[src/rtl/ram_bus_bridge_pkg.sv]
`default_nettype none
// +----------------------------------------------------------------------+
// | ram_bridge_pkg : shared types and constants for ram_bus_bridge       |
// | Rev 1.0                                                              |
// +----------------------------------------------------------------------+
package ram_bridge_pkg;

  localparam int RAM_WORDS    = 4096;
  localparam int RAM_AW       = 12;
  localparam int WINDOW_BYTES = 16384;

  // Rejection reason codes, reported by simulation messages only.
  localparam logic [1:0] ERR_RANGE       = 2'd0;
  localparam logic [1:0] ERR_ALIGN       = 2'd1;
  localparam logic [1:0] ERR_RW_CONFLICT = 2'd2;
  localparam logic [1:0] ERR_PARTIAL     = 2'd3;

  typedef enum logic [2:0] {
    IDLE     = 3'd0,
    RD       = 3'd1,
    RD_WAIT  = 3'd2,
    WR       = 3'd3,
    RMW_RD   = 3'd4,
    RMW_WAIT = 3'd5,
    RMW_WR   = 3'd6,
    DONE     = 3'd7
  } state_e;

  function automatic logic is_partial(input logic [3:0] be);
    return (be != 4'h0) && (be != 4'hF);
  endfunction

endpackage
`default_nettype wire

[src/rtl/ram_bus_bridge_if.sv]
`default_nettype none
// +----------------------------------------------------------------------+
// | ram_bus_bridge_if : CPU-side byte-addressed waitrequest memory bus   |
// | Rev 1.0                                                              |
// +----------------------------------------------------------------------+
interface ram_bus_bridge_if;

  logic [31:0] address;
  logic        read;
  logic        write;
  logic [3:0]  byteenable;
  logic [31:0] writedata;
  logic        waitrequest;
  logic [31:0] readdata;
  logic        bus_error;

  modport master (
    output address, read, write, byteenable, writedata,
    input  waitrequest, readdata, bus_error
  );

  modport slave (
    input  address, read, write, byteenable, writedata,
    output waitrequest, readdata, bus_error
  );

endinterface
`default_nettype wire

[src/rtl/ram_bus_bridge_merge.sv]
`default_nettype none
// +----------------------------------------------------------------------+
// | byte_lane_merge : per-lane select between old and new RAM words      |
// | Rev 1.0                                                              |
// +----------------------------------------------------------------------+
module byte_lane_merge (
  input  logic [31:0] old_word_i,
  input  logic [31:0] new_word_i,
  input  logic [3:0]  byteenable_i,
  output logic [31:0] merged_o
);

  for (genvar i = 0; i < 4; i++) begin : g_lane
    assign merged_o[8*i +: 8] = byteenable_i[i] ? new_word_i[8*i +: 8]
                                                : old_word_i[8*i +: 8];
  end

endmodule
`default_nettype wire

[src/rtl/ram_bus_bridge.sv]
`default_nettype none
// +----------------------------------------------------------------------+
// | ram_bus_bridge : CPU memory bus to 32x4096 word RAM front end.       |
// | Define RAM_BRIDGE_RMW_EN to build read-modify-write partial stores.  |
// | Rev 1.0                                                              |
// +----------------------------------------------------------------------+
module ram_bus_bridge
  import ram_bridge_pkg::*;
#(
  parameter logic [31:0] BASE_ADDR = 32'hBFC0_0000
) (
  input  logic              clk,
  input  logic              reset_n,
  ram_bus_bridge_if.slave   bus,
  output logic [RAM_AW-1:0] ram_address,
  output logic              ram_read,
  output logic              ram_write,
  output logic [31:0]       ram_writedata,
  input  logic [31:0]       ram_readdata
);

  state_e              state_q, state_d;
  logic [RAM_AW-1:0]   ram_address_q, ram_address_d;
  logic                ram_read_q, ram_read_d;
  logic                ram_write_q, ram_write_d;
  logic [31:0]         ram_writedata_q, ram_writedata_d;
  logic [31:0]         readdata_q, readdata_d;
  logic                bus_error_q, bus_error_d;

  logic [31:0]         w_off;
  logic                w_req;
  logic                w_reject;
  logic [RAM_AW-1:0]   w_word_idx;

  // Unsigned offset check also rejects addresses below BASE_ADDR via wrap.
  assign w_off      = bus.address - BASE_ADDR;
  assign w_word_idx = w_off[RAM_AW+1:2];
  assign w_req      = bus.read | bus.write;

`ifdef RAM_BRIDGE_RMW_EN
  logic [31:0] w_merged;

  byte_lane_merge u_merge (
    .old_word_i   (ram_readdata),
    .new_word_i   (bus.writedata),
    .byteenable_i (bus.byteenable),
    .merged_o     (w_merged)
  );

  assign w_reject = (w_off >= 32'(WINDOW_BYTES))
                  | (bus.address[1:0] != 2'b00)
                  | (bus.read & bus.write);
`else
  assign w_reject = (w_off >= 32'(WINDOW_BYTES))
                  | (bus.address[1:0] != 2'b00)
                  | (bus.read & bus.write)
                  | (bus.write & is_partial(bus.byteenable));
`endif

  always_ff @(posedge clk or negedge reset_n) begin
    if (!reset_n) begin
      state_q <= IDLE;
    end else begin
      state_q <= state_d;
    end
  end

  always_comb begin
    state_d = state_q;
    case (state_q)
      IDLE: begin
        if (w_req) begin
          if (w_reject) begin
            state_d = DONE;
          end else if (bus.read) begin
            state_d = RD;
          end else if (bus.byteenable == 4'hF) begin
            state_d = WR;
          end else if (bus.byteenable == 4'h0) begin
            state_d = DONE;
          end else begin
`ifdef RAM_BRIDGE_RMW_EN
            state_d = RMW_RD;
`else
            state_d = DONE;
`endif
          end
        end
      end
      RD:       state_d = RD_WAIT;
      RD_WAIT:  state_d = DONE;
      WR:       state_d = DONE;
`ifdef RAM_BRIDGE_RMW_EN
      RMW_RD:   state_d = RMW_WAIT;
      RMW_WAIT: state_d = RMW_WR;
      RMW_WR:   state_d = DONE;
`endif
      DONE:     state_d = IDLE;
      default:  state_d = IDLE;
    endcase
  end

  // Strobes are registered from the next state so they fire in the first
  // cycle spent in RD/RMW_RD/WR/RMW_WR and nowhere else.
  always_comb begin
    ram_read_d      = (state_d == RD) || (state_d == RMW_RD);
    ram_write_d     = (state_d == WR) || (state_d == RMW_WR);
    ram_address_d   = ram_address_q;
    ram_writedata_d = ram_writedata_q;
    readdata_d      = readdata_q;
    bus_error_d     = bus_error_q;
    case (state_q)
      IDLE: begin
        if (w_req) begin
          if (w_reject) begin
            readdata_d  = 32'h0;
            bus_error_d = 1'b1;
          end else begin
            ram_address_d = w_word_idx;
            if (state_d == WR) begin
              ram_writedata_d = bus.writedata;
            end
            if (state_d == DONE) begin
              bus_error_d = 1'b0;
            end
          end
        end
      end
      RD_WAIT: begin
        readdata_d  = ram_readdata;
        bus_error_d = 1'b0;
      end
      WR: begin
        bus_error_d = 1'b0;
      end
`ifdef RAM_BRIDGE_RMW_EN
      RMW_WAIT: begin
        ram_writedata_d = w_merged;
      end
      RMW_WR: begin
        bus_error_d = 1'b0;
      end
`endif
      default: begin
      end
    endcase
  end

  always_ff @(posedge clk or negedge reset_n) begin
    if (!reset_n) begin
      ram_address_q   <= '0;
      ram_read_q      <= 1'b0;
      ram_write_q     <= 1'b0;
      ram_writedata_q <= 32'h0;
      readdata_q      <= 32'h0;
      bus_error_q     <= 1'b0;
    end else begin
      ram_address_q   <= ram_address_d;
      ram_read_q      <= ram_read_d;
      ram_write_q     <= ram_write_d;
      ram_writedata_q <= ram_writedata_d;
      readdata_q      <= readdata_d;
      bus_error_q     <= bus_error_d;
    end
  end

  assign bus.waitrequest = w_req & (state_q != DONE);
  assign bus.readdata    = readdata_q;
  assign bus.bus_error   = bus_error_q;
  assign ram_address     = ram_address_q;
  assign ram_read        = ram_read_q;
  assign ram_write       = ram_write_q;
  assign ram_writedata   = ram_writedata_q;

endmodule
`default_nettype wire

[src/flat_wrapper.sv]
// flat-port wrapper written by rule: the top's interface ports become plain ports
module ram_bus_bridge_flat import ram_bridge_pkg::*;
#(
  parameter logic [31:0] BASE_ADDR = 32'hBFC0_0000
)
  (clk, reset_n, ram_address, ram_read, ram_write, ram_writedata, ram_readdata, bus_address, bus_read, bus_write, bus_byteenable, bus_writedata, bus_waitrequest, bus_readdata, bus_bus_error);
  ram_bus_bridge_if bus_i ();
  input  logic clk;
  input  logic reset_n;
  output logic [RAM_AW-1:0] ram_address;
  output logic ram_read;
  output logic ram_write;
  output logic [31:0] ram_writedata;
  input  logic [31:0] ram_readdata;
  input wire logic [$bits(bus_i.address)-1:0] bus_address;
  input wire logic [$bits(bus_i.read)-1:0] bus_read;
  input wire logic [$bits(bus_i.write)-1:0] bus_write;
  input wire logic [$bits(bus_i.byteenable)-1:0] bus_byteenable;
  input wire logic [$bits(bus_i.writedata)-1:0] bus_writedata;
  output wire logic [$bits(bus_i.waitrequest)-1:0] bus_waitrequest;
  output wire logic [$bits(bus_i.readdata)-1:0] bus_readdata;
  output wire logic [$bits(bus_i.bus_error)-1:0] bus_bus_error;
  assign bus_i.address = bus_address;
  assign bus_i.read = bus_read;
  assign bus_i.write = bus_write;
  assign bus_i.byteenable = bus_byteenable;
  assign bus_i.writedata = bus_writedata;
  assign bus_waitrequest = bus_i.waitrequest;
  assign bus_readdata = bus_i.readdata;
  assign bus_bus_error = bus_i.bus_error;
  ram_bus_bridge #(.BASE_ADDR(BASE_ADDR)) u_core (.clk(clk), .reset_n(reset_n), .bus(bus_i), .ram_address(ram_address), .ram_read(ram_read), .ram_write(ram_write), .ram_writedata(ram_writedata), .ram_readdata(ram_readdata));
endmodule
[config.mk]
export PLATFORM = ihp-sg13g2
export DESIGN_NAME = ram_bus_bridge_flat
export DESIGN_NICKNAME = d
export VERILOG_FILES = /design/src/rtl/ram_bus_bridge_pkg.sv /design/src/rtl/ram_bus_bridge_if.sv /design/src/rtl/ram_bus_bridge_merge.sv /design/src/rtl/ram_bus_bridge.sv /design/src/flat_wrapper.sv
export SDC_FILE = /design/constraint.sdc
export NUM_CORES = 1
export LEC_CHECK = 0
export BUFFER_PORTS_ARGS = -buffer_cell sg13g2_buf_2
export CAP_MARGIN = 40
export CORE_UTILIZATION = 40
export DETAILED_ROUTE_END_ITERATION = 16
export PLACE_DENSITY = 0.72
export SYNTH_ARGS = -nofsm -noshare
export SYNTH_HDL_FRONTEND = slang
export SYNTH_SLANG_ARGS = --single-unit
[constraint.sdc]
create_clock -name clk -period 2 [get_ports clk]
set_clock_uncertainty 0.15 [all_clocks]
set_input_delay 0.4 -clock clk [delete_from_list [all_inputs] [get_ports clk]]
set_output_delay 0.4 -clock clk [all_outputs]
set_load 0.01 [all_outputs]
* Word level (Yosys, flattened, before mapping) *
Cells that the tools add are included.

storage, ports and cells
  register bits after elaboration = 82
  bits of input ports = 104
  bits in read-only memories = 0
  word-level logic and storage cells = 56
  output and inout port bits = 80
  RAM bits = 0
  memories kept = 0
  latch bits = 0

operators by class
  equal/unequal tests = 14
  bitwise operators = 8
  add/subtract/negate cells = 1
  $lt $le $gt $ge = 1
  divide/modulo/power cells = 0
  $mul = 0
  shifts and indexed selects = 0
  muxes and demuxes = 12
  reductions and logical operators = 13

operators by type and width
  operator                count
  $mux 32                 2
  $pmux 32 s2             1
  $ge 32x15->1 const B    1
  $sub 32x32->32 const B  1
  $mux 3                  4
  $eq 3x2->1 const B      3
  $eq 3x3->1 const B      3
  $pmux 3 s3              1
  $reduce_and 3->1        3
  $eq 3x1->1 const B      2
  $reduce_bool 2->1       3
  $eq 4x4->1 const B      1
  $ne 2x1->1 const B      2
  $ne 4x4->1 const B      1
  $or 1x1->1              4
  $reduce_and 4->1        1
  $reduce_bool 4->1       1
  $and 1x1->1             3
  $logic_not 3->1         1
  $mux 1                  3
  $ne 3x1->1 const B      1
  $ne 3x3->1 const B      1
  $logic_or 1x1->1        2
  $pmux 1 s2              1
  3 further kinds         3

* Longest topological paths before layout *
Gate-level depths: netlist of run 1.

  word-level depth = 13
  gate-level depth with buffers = 8
  gate-level depth less buffers = 6

* Least setup slack after synthesis of run 1 *
OpenSTA, ideal clock, no wires.

  path type = input to register
  start point = input port bus_address[17]
  end point = register u_core.ram_writedata_q[10], in the netlist u_core.ram_writedata[10]
  arrival = 1,530 ps
  setup time = 122 ps
  path buffers = 2
  setup slack = 199 ps
  required time = 1,728 ps
  stages = 8
  cell sequence = or2_1 -> nor4_2 -> and4_1 -> a21oi_1 -> buf_4 -> nor3_2 -> buf_8 -> mux2_1

between the ends
  word-level cells in the longest chain between the ends = 10
  elaborated cells on any way between the ends = 11
  classes of those cells = add/sub: 1; order compare: 1; eq/ne: 1; mux: 3; bitwise: 4; reduce/logical: 1

ends and longest elaborated chain
  what                                 RTL line               RTL
  start, declared                      flat_wrapper.sv:15     input wire logic [$bits(bus_i.address)-1:0] bus_address;
  $sub 32x32->32 *                     ram_bus_bridge.sv:36   assign w_off = bus.address - BASE_ADDR;
  $ge 32x15->1 *                       ram_bus_bridge.sv:54   assign w_reject = (w_off >= 32'(WINDOW_BYTES))
  $or 1x1->1 *                         ram_bus_bridge.sv:55   | (bus.address[1:0] != 2'b00)
  $or 1x1->1 *                         ram_bus_bridge.sv:56   | (bus.read & bus.write)
  $or 1x1->1 *                         ram_bus_bridge.sv:57   | (bus.write & is_partial(bus.byteenable));
  $mux 3                               ram_bus_bridge.sv:73   if (w_reject) begin
  $mux 3                               ram_bus_bridge.sv:72   if (w_req) begin
  $pmux 3 s3                           ram_bus_bridge.sv:70   case (state_q)
  $eq 3x2->1                           ram_bus_bridge.sv:120  if (state_d == WR) begin
  $reduce_and 4->1 (no source line) *  -
  end signal, assigned                 ram_bus_bridge.sv:161  ram_writedata_q <= ram_writedata_d;
  end, declared                        ram_bus_bridge.sv:26   logic [31:0] ram_writedata_q, ram_writedata_d;

Every way passes the cells marked *; elsewhere a longest branch is shown, timed or not.
A chain may end at the register's enable or synchronous reset.

* Worst setup path in the final report of run 1 *
  start point = input port bus_address[17]
  end point = register u_core.ram_writedata_q[15], in the netlist u_core.ram_writedata[15]

The elaborated chain is that of the path after synthesis.

==> summary.txt, run 1 <==
Metal4 wire len - 53 um
Placer Congestion - 0.6120
Syn Inst Count - 281
WP data required - 2.06 ns
Sw Ratio - 0.2403
Sequential share of the synthesized area - 0.6531
Reg-to-reg setup timing slack - 0.55 ns
Worst Hold Class - in2reg
Crit. End Element - flop
Port buffer count - 183
CTS tree - done
Slowest CP cell - and4_1
FF/Latch Area - 0.004017 mm^2
Synthesized area per cell - 21.89 um^2
Top-Level Pins - 184
Setup violators final - 0
Max cap viols - 0
Post-layout minimum cycle time - 1.550 ns
Largest stage delay, worst path - 0.20 ns
Post-Layout Cell Count - 520
Pins over their fanout limit - 1
Synth Warn # - 1
Crit path launch - bus_address[17]
Final ANT Viol Nets - 0
Worst slew pin tran - 0.4271 ns
CP Cell Sequence - buf_2 > or2_1 > nor4_2 > and4_1 > a21oi_1 > nor3_2 > buf_8 > buf_2 > mux2_1
Die Y - 159.0 um
Initial Util - 0.4122
N_taps - 0
Status - finished, violations left
P_leak - 461.5 nW
H-tree depth - 4
Grt ovf - 0
Clock Tree Buf Depth - 2
Max_slew headroom - 0.8297
R2R depth - 8
# Post-CTS Setup Buffers - 0
Number of global-route vias before repair - 3093
Critical path's top delay family - simple AND/OR/NAND/NOR gates
Period utilization - 0.7749
Top-area cell type share of the netlist area - 0.6531
FILL cells - 807
Layout Nets - 612
Combinational share of power - 0.287
Multi-input gate area - 0.001936 mm^2
Largest area contributor in the netlist - dfrbpq_1
Pin count of the biggest net entering global routing - 17
Buf/Inv on CP - 3
RSZ-0062 raised after global routing - false
Peak supply drop - 0.01476 V
Layout cell share with drive strength beyond 1 - 0.4038
Setup_tns - 0 ns
Clock Power Share - 0.171
Internal Power - 4.684 mW
Slew Viols, Final - 0
Initial antenna violation count - 0
Global-route wire length before repair - 22.06 mm
Sequential power share - 0.542
Final Hold Fails - 0
Most frequent CP cell - buf_2
Fmax - 645.3 MHz
Worst Hold Path EP - u_core.bus.readdata[30]
Die area - 0.02528 mm^2
Worst reg2reg path startpoint - u_core.state_q[1]
Dpl cells - 489
Core Region - 0.01492 mm^2
Std-Cell Rows - 32
Failing checks - max-fanout violations
Routed length on Metal3 - 6.838 mm
HP Start - ram_readdata[30]
Via count - 2771
CP Launch Type - input pin
Area growth from synthesis to layout - 37.11%
Crit path kind - in2reg
Power Dens Cells - 731.3 mW/mm^2
Number of buffers created by CTS - 17
Synth top area cells - dfrbpq_1 65%, mux2_1 13%, nand2_1 7.9%
CP arrival - 1.61 ns
FF+latch count, synth - 82
PostCTS Resize Cnt - 0
Netlist Area Pre-Place - 0.006151 mm^2
Psw - 1.482 mW
Vias per std cell - 5.329
DRC - 0
Routed WL per cell - 27.86 um
Hold Path Cell Cnt - 3
Cell variety after synth - 22
Routed wire length - 14.49 mm
Clock sink count - 82
Primary FF master, synth - dfrbpq_1
Die W - 159.0 um
Crit-path max FO - 8
Critical R2R Capture - u_core.ram_writedata[15]
TritonRoute pass-1 iters - 4
Worst slack at placement - 0.1041 ns
Clk slew on worst S/H paths - 0.03 ns
Ant. Diodes - 0
Initial DRC Count - 96
CTS Hold Bufs - 0
Worst skew pair latency - 0.32 ns
Post-DP HPWL - 11.90 mm
Syn Nets - 385
GRT Util Overall - 0.07747
Final WS setup - 0.4503 ns
DRT Metal2 WL - 7.595 mm
Root buffer cell - buf_4
-- flip-flops by register name, indices dropped and copies added (netlist names) --
register,count
u_core.ram_writedata,32
u_core.ram_address,12
u_core.bus.readdata,32
u_core.state_q,3
u_core.ram_write,1
u_core.ram_read,1
u_core.bus.bus_error,1
-- how the worst max path moves through the flow --
| stage | endpoint | slack, ns | depth (start not counted) |
|---|---|---|---|
| after detailed placement | u_core.ram_writedata[15] | 0.10 | 9 |
| after floorplan | u_core.ram_writedata[10] | 0.20 | 8 |
| final | u_core.ram_writedata[15] | 0.45 | 9 |
| after CTS | u_core.ram_writedata[15] | 0.45 | 9 |
| after global placement | u_core.ram_writedata[28] | 0.16 | 9 |
| after global routing | u_core.ram_writedata[12] | 0.39 | 9 |
-- Yosys cell counts, drive strengths merged (3+ instances only) --
| cell type | instances |
|---|---|
| nor2 | 6 |
| dfrbpq | 82 |
| mux2 | 44 |
| nor4 | 6 |
| nor3 | 3 |
| nand2 | 67 |
| o21ai | 36 |
| inv | 6 |
| buf | 15 |
| nor2b | 3 |
-- stage by stage --
step / hold WS [ns] / power (mW) / cell area [um^2] / util
after floorplan: 0.1472 / 4.370 / 6151 / -
after global placement: 0.1307 / 5.110 / 7965 / 0.5338
after detailed placement: 0.1352 / 5.169 / 7965 / 0.5338
after CTS: 0.06667 / 6.243 / 8433 / 0.5652
after global routing: 0.04618 / 6.512 / 8433 / 0.5652
final: 0.08402 / 6.167 / 8433 / 0.5652
-- per-layer routing --
layer   global-route usage  share of wire
Metal5                   0              0
Metal4                   0         0.0037
Metal3              0.1312           0.47
Metal2              0.1846           0.52
-- placed cells by master (no fill, tap or decap) --
cell type and n:
buf_2 190, dfrbpq_1 82, nand2_1 67, mux2_1 44, o21ai_1 36, buf_1 32
inv_1 20, buf_8 17, nor2_1 6, nor4_1 5, nor2b_1 3, or2_1 2
nand2b_1 2, or3_1 2, a21oi_1 2, and4_1 2, nor3_1 2, nor4_2 1
nand4_1 1, or4_1 1, nand3_1 1, nor3_2 1, buf_4 1
-- cells by family after synthesis --
family	synth area share
mux	0.1298
buf+inv	0.03215
flops	0.6531
compound gates	0.05605
simple gates	0.1289
-- power groups by stage --
stage / clock, mW / sequential [mW] / combinational, mW
2_1_floorplan: 0 / 3.45 / 0.923
3_3_place_gp: 0 / 3.36 / 1.75
3_5_place_dp: 0 / 3.37 / 1.80
4_1_cts: 1.09 / 3.35 / 1.81
5_1_grt: 1.16 / 3.39 / 1.96
6_report: 1.05 / 3.34 / 1.77
-- cell type report --
| class | instances | share of cell area |
|---|---|---|
| Sequential cell | 82 | 0.4763 |
| Timing Repair Buffer | 223 | 0.2347 |
| Multi-Input combinational cell | 178 | 0.2296 |
| Clock buffer | 17 | 0.04647 |
| Clock inverter | 14 | 0.009036 |
| Inverter | 6 | 0.003873 |
-- worst register-to-register path, stage by stage (launching register included) --
cell and delay [ns]:
dfrbpq_1 0.23, inv_1 0.08, o21ai_1 0.04, nor2b_1 0.16
o21ai_1 0.11, nor3_2 0.11, buf_8 0.12, buf_2 0.15
mux2_1 0.20
Power figures use the tool's default switching activity.
==> inputs of run 2 (changes only) <==
Settings changed: PLACE_DENSITY 0.72 to 0.75.
Clock period 2 ns to 1.4 ns, I/O delays scaled along.
==> run 2 against run 1 <==
Sequential power is 43% higher. Clock power is 44% higher. Flip-flop and latch count stayed put. Hold slack worse by 0.011 ns. Non-clock buffer count is 94 higher. The run still ends with max-fanout violations unresolved. First-iteration DRC count is 48% higher. Die area stayed put. Critical path depth stayed put. Register-to-register slack worse by 0.46 ns. Final cell count is 18% higher. Sequential share of layout area is 7.4 points lower.
==> summary.txt, run 2 (synthesis results as in run 1) <==
N_taps - 0 (unchanged)
Die area - 0.02528 mm^2 (unchanged)
Cell Area, Placed - 0.008234 mm^2 (+3.4%)
Die Y - 159.0 um (unchanged)
Worst Hold Class - in2async
Initial antenna violation count - 0 (unchanged)
Most common cell after layout, fill and taps aside - buf_2
TritonRoute pass-1 iters - 4 (unchanged)
Power Dens Cells - 926.6 mW/mm^2 (+27%)
CTS tree - done
DRC - 0 (unchanged)
Crit path launch - bus_address[30]
Port buffer count - 183 (unchanged)
Final ANT Viol Nets - 0 (unchanged)
Number of buffers created by CTS - 17 (unchanged)
Placer Congestion - 0.6310 (+3.1%)
CP endpoint - u_core.ram_writedata[14]
Clock Tree Buf Depth - 2 (unchanged)
Critical R2R Capture - u_core.ram_writedata[14]
H-tree depth - 4 (unchanged)
Std-Cell Rows - 32 (unchanged)
Routed wire length - 16.69 mm (+15%)
Clk slew on worst S/H paths - 0.03 ns (about the same)
FF/Latch Area - 0.004019 mm^2 (about the same)
Grt ovf - 0 (unchanged)
Reg-to-reg setup timing slack - 0.09 ns (-0.46 ns)
Root buffer cell - buf_4
Final WS setup - 0.08247 ns (-0.3678 ns)
Status - finished, violations left
Top-Level Pins - 184 (unchanged)
Peak supply drop - 0.01469 V (-0.49%)
Pin count of the biggest net entering global routing - 17 (unchanged)
Max cap viols - 0 (unchanged)
Pins over their fanout limit - 1 (unchanged)
CP arrival - 1.38 ns (-0.23 ns)
Failing checks - max-fanout violations
FILL cells - 672 (-17%)
Finished Cell Area - 0.009997 mm^2 (+19%)
Dpl cells - 505 (+3.3%)
R2R depth - 7 (-1)
Post-layout minimum cycle time - 1.318 ns
Worst slack at placement - -0.2706 ns (-0.3747 ns)
Initial DRC Count - 142 (+48%)
Setup violators final - 0 (unchanged)
Crit-path max FO - 8 (unchanged)
Global-route wire length before repair - 24.98 mm (+13%)
Slew Viols, Final - 0 (unchanged)
Worst slew pin tran - 0.1966 ns (-0.2305 ns)
WP data required - 1.46 ns (-0.60 ns)
Fin Hold WS - 0.07327 ns (-0.01075 ns)
Vias per std cell - 5.179 (-2.8%)
Worst reg2reg path startpoint - u_core.state_q[0]
Layout Nets - 706 (+15%)
Max_slew headroom - 0.9216 (+0.09191)
Final Hold Fails - 0 (unchanged)
Clock sink count - 82 (unchanged)
Area growth from synthesis to layout - 62.54%
Fmax - 759.0 MHz
CP Launch Type - input pin
Worst skew pair latency - 0.33 ns (about the same)
Initial Util - 0.4122 (unchanged)
GRT Util Overall - 0.08847 (+0.01100)
Tot Pwr - 9.263 mW (+50%)
RSZ-0062 raised after global routing - false
Core Region - 0.01492 mm^2 (unchanged)
Post-DP HPWL - 11.94 mm (+0.34%)
Multi-input gate area - 0.001976 mm^2 (+2.1%)
Die W - 159.0 um (unchanged)
Setup_tns - 0 ns (unchanged)
Crit path kind - in2reg
P_leak - 405.1 nW (-12%)
Layout cell share with drive strength beyond 1 - 0.3730 (-0.03088)
Number of global-route vias before repair - 3297 (+6.6%)
Via count - 3180 (+15%)
Crit. End Element - flop
Most frequent cells in the layout - 193 x buf_2, 81 x dfrbpq_1, 76 x dlygate4sd3_1
Period utilization - 0.9411
Ant. Diodes - 0 (unchanged)
Post-Layout Cell Count - 614 (+18%)
Final core area utilization - 0.6700 (+0.1048)
Routed WL per cell - 27.17 um (-2.5%)
[run 2: changes by cell type in the layout (fill, tap and decap cells not counted), moves of 2 or more]
| cell | change |
|---|---|
| buf_2 | +3 |
| dlygate4sd3_1 | +76 |
| buf_8 | +8 |
| nor4_2 | +3 |
| buf_1 | +5 |
| nor2_2 | +2 |
| nor2_1 | -2 |
| nor4_1 | -3 |
| buf_4 | +2 |
[run 2: critical path, stage by stage]
cell      delay, ns
buf_2          0.06
nand2b_1       0.09
nor4_2         0.15
and4_1         0.18
a21oi_1        0.09
nor3_2         0.15
buf_8          0.13
buf_8          0.09
mux2_1         0.16
[run 2: how the worst min path moves through the flow]
stage | start | endpoint | slack (ns) | cells past startpoint
3_3_place_gp | u_core.bus.readdata[2] | u_core.bus.readdata[2] | 0.13 | 2
3_5_place_dp | u_core.state_q[2] | u_core.state_q[1] | 0.14 | 1
5_1_grt | reset_n | u_core.ram_address[9] | 0.06 | 1
6_report | reset_n | u_core.ram_address[9] | 0.07 | 1
2_1_floorplan | u_core.bus.readdata[0] | u_core.bus.readdata[0] | 0.15 | 2
4_1_cts | reset_n | u_core.ram_address[3] | 0.06 | 1
[run 2: timing repair]
action | 4_1_cts | 5_1_grt
endpoints found under the hold margin | 76 | 0
setup buffers | 0 | 2
hold buffers | 76 | 0
setup endpoints to repair | 0 | 61
gates resized for setup | 0 | 9
[run 2: power breakdown]
group          internal [mW]  total [mW]  switching, mW
Combinational           1.67        2.97           1.30
Sequential              4.47        4.78          0.309
Clock                  0.890        1.51          0.619
Total                   7.03        9.26           2.23
[run 2: layout make-up]
type / instances / area share
timing repair buffer: 317 / 0.3503
sequential: 82 / 0.4020
clock buffer: 17 / 0.03920
clock inverter: 14 / 0.007623
multi-input combinational: 178 / 0.1976
inverter: 6 / 0.003267
[run 2: routing by layer]
layer   share of wire  routed length [um]  global-route usage  vias to the layer above
Metal5              0                   0                   0                        -
Metal2           0.58                9662              0.2407                     1447
Metal3           0.40                6699              0.1259                       53
Metal1              -                   -                   -                     1680
Metal4          0.019                 322            0.001421                        0
==> inputs of run 3 (changes only) <==
Settings changed: ABC_AREA set to 1, PLACE_DENSITY 0.75 to 0.73.
==> run 3 against run 2 <==
The run still ends with max-fanout violations unresolved. Fmax increased by 0.36%. Highest routed layer unchanged. Wire length increased by 6.2%. Non-clock buffer count rose by 9. Sequential power down 3%. Clock power barely moved. Area after synthesis rose by 8.0%. Critical path type is now reg2reg. Total power is 2.7% higher. First-iteration DRC count increased by 2.8%. Register-to-register slack hardly changed.
==> summary.txt, run 3 <==
Crit path kind - reg2reg
Status - finished, violations left
Worst slew pin tran - 0.2340 ns (+0.03733 ns)
Fin Hold WS - 0.01116 ns (-0.06211 ns)
Die W - 163.8 um (+3.0%)
Failing checks - max-fanout violations
Area growth from synthesis to layout - 60.66%
Post-layout minimum cycle time - 1.313 ns (-0.004764 ns)
Top-area cell type share of the netlist area - 0.6049 (-0.04818)
Crit. End Element - flop
Die Y - 163.8 um (+3.0%)
Most frequent cells in the layout - 190 x buf_2, 89 x inv_1, 81 x dfrbpq_1
Via count - 3588 (+13%)
DRC - 0 (unchanged)
N_taps - 0 (unchanged)
Most common cell after layout, fill and taps aside - buf_2
Fmax - 761.8 MHz (+0.36%)
Grt ovf - 0 (unchanged)
Most common cell in the netlist - dfrbpq_1
Period utilization - 0.9377 (-0.003403)
Synthesized area per cell - 16.40 um^2 (-25%)
Number of buffers created by CTS - 17 (unchanged)
Routed wire length - 17.73 mm (+6.2%)
TritonRoute pass-1 iters - 4 (unchanged)
Max cap viols - 0 (unchanged)
Final Hold Fails - 0 (unchanged)
Routed length on Metal3 - 7.473 mm (+12%)
Power Dens Cells - 891.8 mW/mm^2 (-3.8%)
CP Launch Type - flop
Initial antenna violation count - 0 (unchanged)
Slew Viols, Final - 0 (unchanged)
Clock Tree Buf Depth - 2 (unchanged)
Worst skew pair latency - 0.32 ns (about the same)
Routed WL per cell - 23.83 um (-12%)
Clock sink count - 82 (unchanged)
Sequential share of the synthesized area - 0.6049 (-0.04818)
Post-DP HPWL - 13.03 mm (+9.2%)
Max_slew headroom - 0.9067 (-0.01489)
Top-Level Pins - 184 (unchanged)
Pins over their fanout limit - 1 (unchanged)
Primary FF master, synth - dfrbpq_1
Cell variety after synth - 21 (-4.5%)
Initial Util - 0.4154 (+0.003182)
Initial DRC Count - 146 (+2.8%)
Layout Nets - 836 (+18%)
Port buffer count - 183 (unchanged)
Global-route wire length before repair - 26.35 mm (+5.5%)
Metal4 wire len - 343 um (+6.5%)
Largest area contributor in the netlist - dfrbpq_1
Core Region - 0.01599 mm^2 (+7.1%)
Final ANT Viol Nets - 0 (unchanged)
Tot Pwr - 9.514 mW (+2.7%)
FILL cells - 751 (+12%)
Setup_tns - 0 ns (unchanged)
Clk slew on worst S/H paths - 0.04 ns (about the same)
Crit-path max FO - 7 (-1)
Die area - 0.02685 mm^2 (+6.2%)
CTS tree - done
Placer Congestion - 0.5646 (-11%)
CP arrival - 1.37 ns (about the same)
Layout cell share with drive strength beyond 1 - 0.3401 (-0.03291)
Worst reg2reg path startpoint - u_core.state_q[2]
Peak supply drop - 0.01610 V (+9.6%)
DRT Metal2 WL - 9.909 mm (+2.6%)
Worst slack at placement - -0.2249 ns (+0.04575 ns)
Root buffer cell - buf_4
Netlist Area Pre-Place - 0.006641 mm^2 (+8.0%)
Synth top area cells - dfrbpq_1 60%, inv_1 6.2%, nand2_1 5.9%
Final WS setup - 0.08723 ns (+0.004764 ns)
Syn Inst Count - 405 (+44%)
GRT Util Overall - 0.08763 (-0.0008450)
H-tree depth - 4 (unchanged)
Syn Nets - 509 (+32%)
WP data required - 1.46 ns (about the same)
Synth Warn # - 1 (unchanged)
Ant. Diodes - 0 (unchanged)
P_leak - 431.9 nW (+6.6%)
Worst Hold Class - in2reg
Vias per std cell - 4.823 (-6.9%)
Pin count of the biggest net entering global routing - 17 (unchanged)
RSZ-0062 raised after global routing - true
Setup violators final - 0 (unchanged)
Number of global-route vias before repair - 3758 (+14%)
HP Start - bus_writedata[3]
Crit path launch - u_core.state_q[2]
Std-Cell Rows - 33 (+3.1%)
FF+latch count, synth - 82 (unchanged)
Synth cell count leaders - 82 x dfrbpq_1, 76 x inv_1, 54 x nand2_1
[run 3: metrics by stage]
step / cells / utilization / cell area (um^2)
2_1_floorplan: 405 / - / 6641
3_3_place_gp: 634 / 0.5495 / 8785
3_5_place_dp: 634 / 0.5495 / 8785
4_1_cts: 734 / 0.6492 / 10380
5_1_grt: 744 / 0.6673 / 10670
6_report: 744 / 0.6673 / 10670
[run 3: cell families (layout without fill, tap and decap cells)]
kind of cell / after synthesis / after routing / share of synthesized area
AO/OA/AOI/OAI: 37 / 37 / 0.05163
buffers and inverters: 94 / 433 / 0.09016
flip-flops: 82 / 82 / 0.6049
multiplexers: 12 / 12 / 0.03279
AND/OR/NAND/NOR: 180 / 180 / 0.2205
[run 3: routing by layer]
| layer | track usage | share of wire | vias to the layer above |
|---|---|---|---|
| Metal5 | 0 | 0 | - |
| Metal4 | 0.001877 | 0.019 | 0 |
| Metal3 | 0.1296 | 0.42 | 53 |
| Metal2 | 0.2302 | 0.56 | 1564 |
| Metal1 | - | - | 1971 |
[run 3: path summary, 6_finish.rpt]
check                                           endpoint  slack [ns]  depth (start not counted)
worst max register to register  u_core.ram_writedata[24]        0.09                         11
max in group asynchronous          u_core.ram_address[2]        0.64                          3
worst max-delay path            u_core.ram_writedata[24]        0.09                         11
min in group asynchronous       u_core.ram_writedata[13]        0.03                          1
worst min-delay path             u_core.ram_writedata[3]        0.01                          3
worst min register to register    u_core.bus.readdata[4]        0.14                          2
[run 3: critical path, cell delays in order, from the launching register on]
cell and delay (ns):
dfrbpq_2 0.19, nor2_2 0.07, nand2_2 0.06, a21oi_2 0.08, nor2_2 0.05, inv_2 0.03, nand3_1 0.12, buf_4 0.12
buf_2 0.10, buf_8 0.09, nor3_2 0.08, nor2_1 0.05
[run 3: timing repair]
item	in CTS	in global routing
gates resized for setup	0	28
pin swaps	2	6
hold buffers	68	4
endpoints found under the hold margin	68	4
setup buffers	1	6
endpoints found under the setup margin	30	62
[run 3: where the power goes]
group / internal, mW / switching (mW)
clock: 0.890 / 0.622
sequential: 4.35 / 0.278
combinational: 1.71 / 1.67
total: 6.95 / 2.57
[run 3: layout make-up]
type                       count  area, um^2  area share
clock buffer                  17       391.9     0.03673
clock inverter                14       76.20    0.007143
timing repair buffer         326        3625      0.3398
sequential                    82        4019      0.3767
inverter                      76       415.5     0.03895
multi-input combinational    229        2141      0.2007
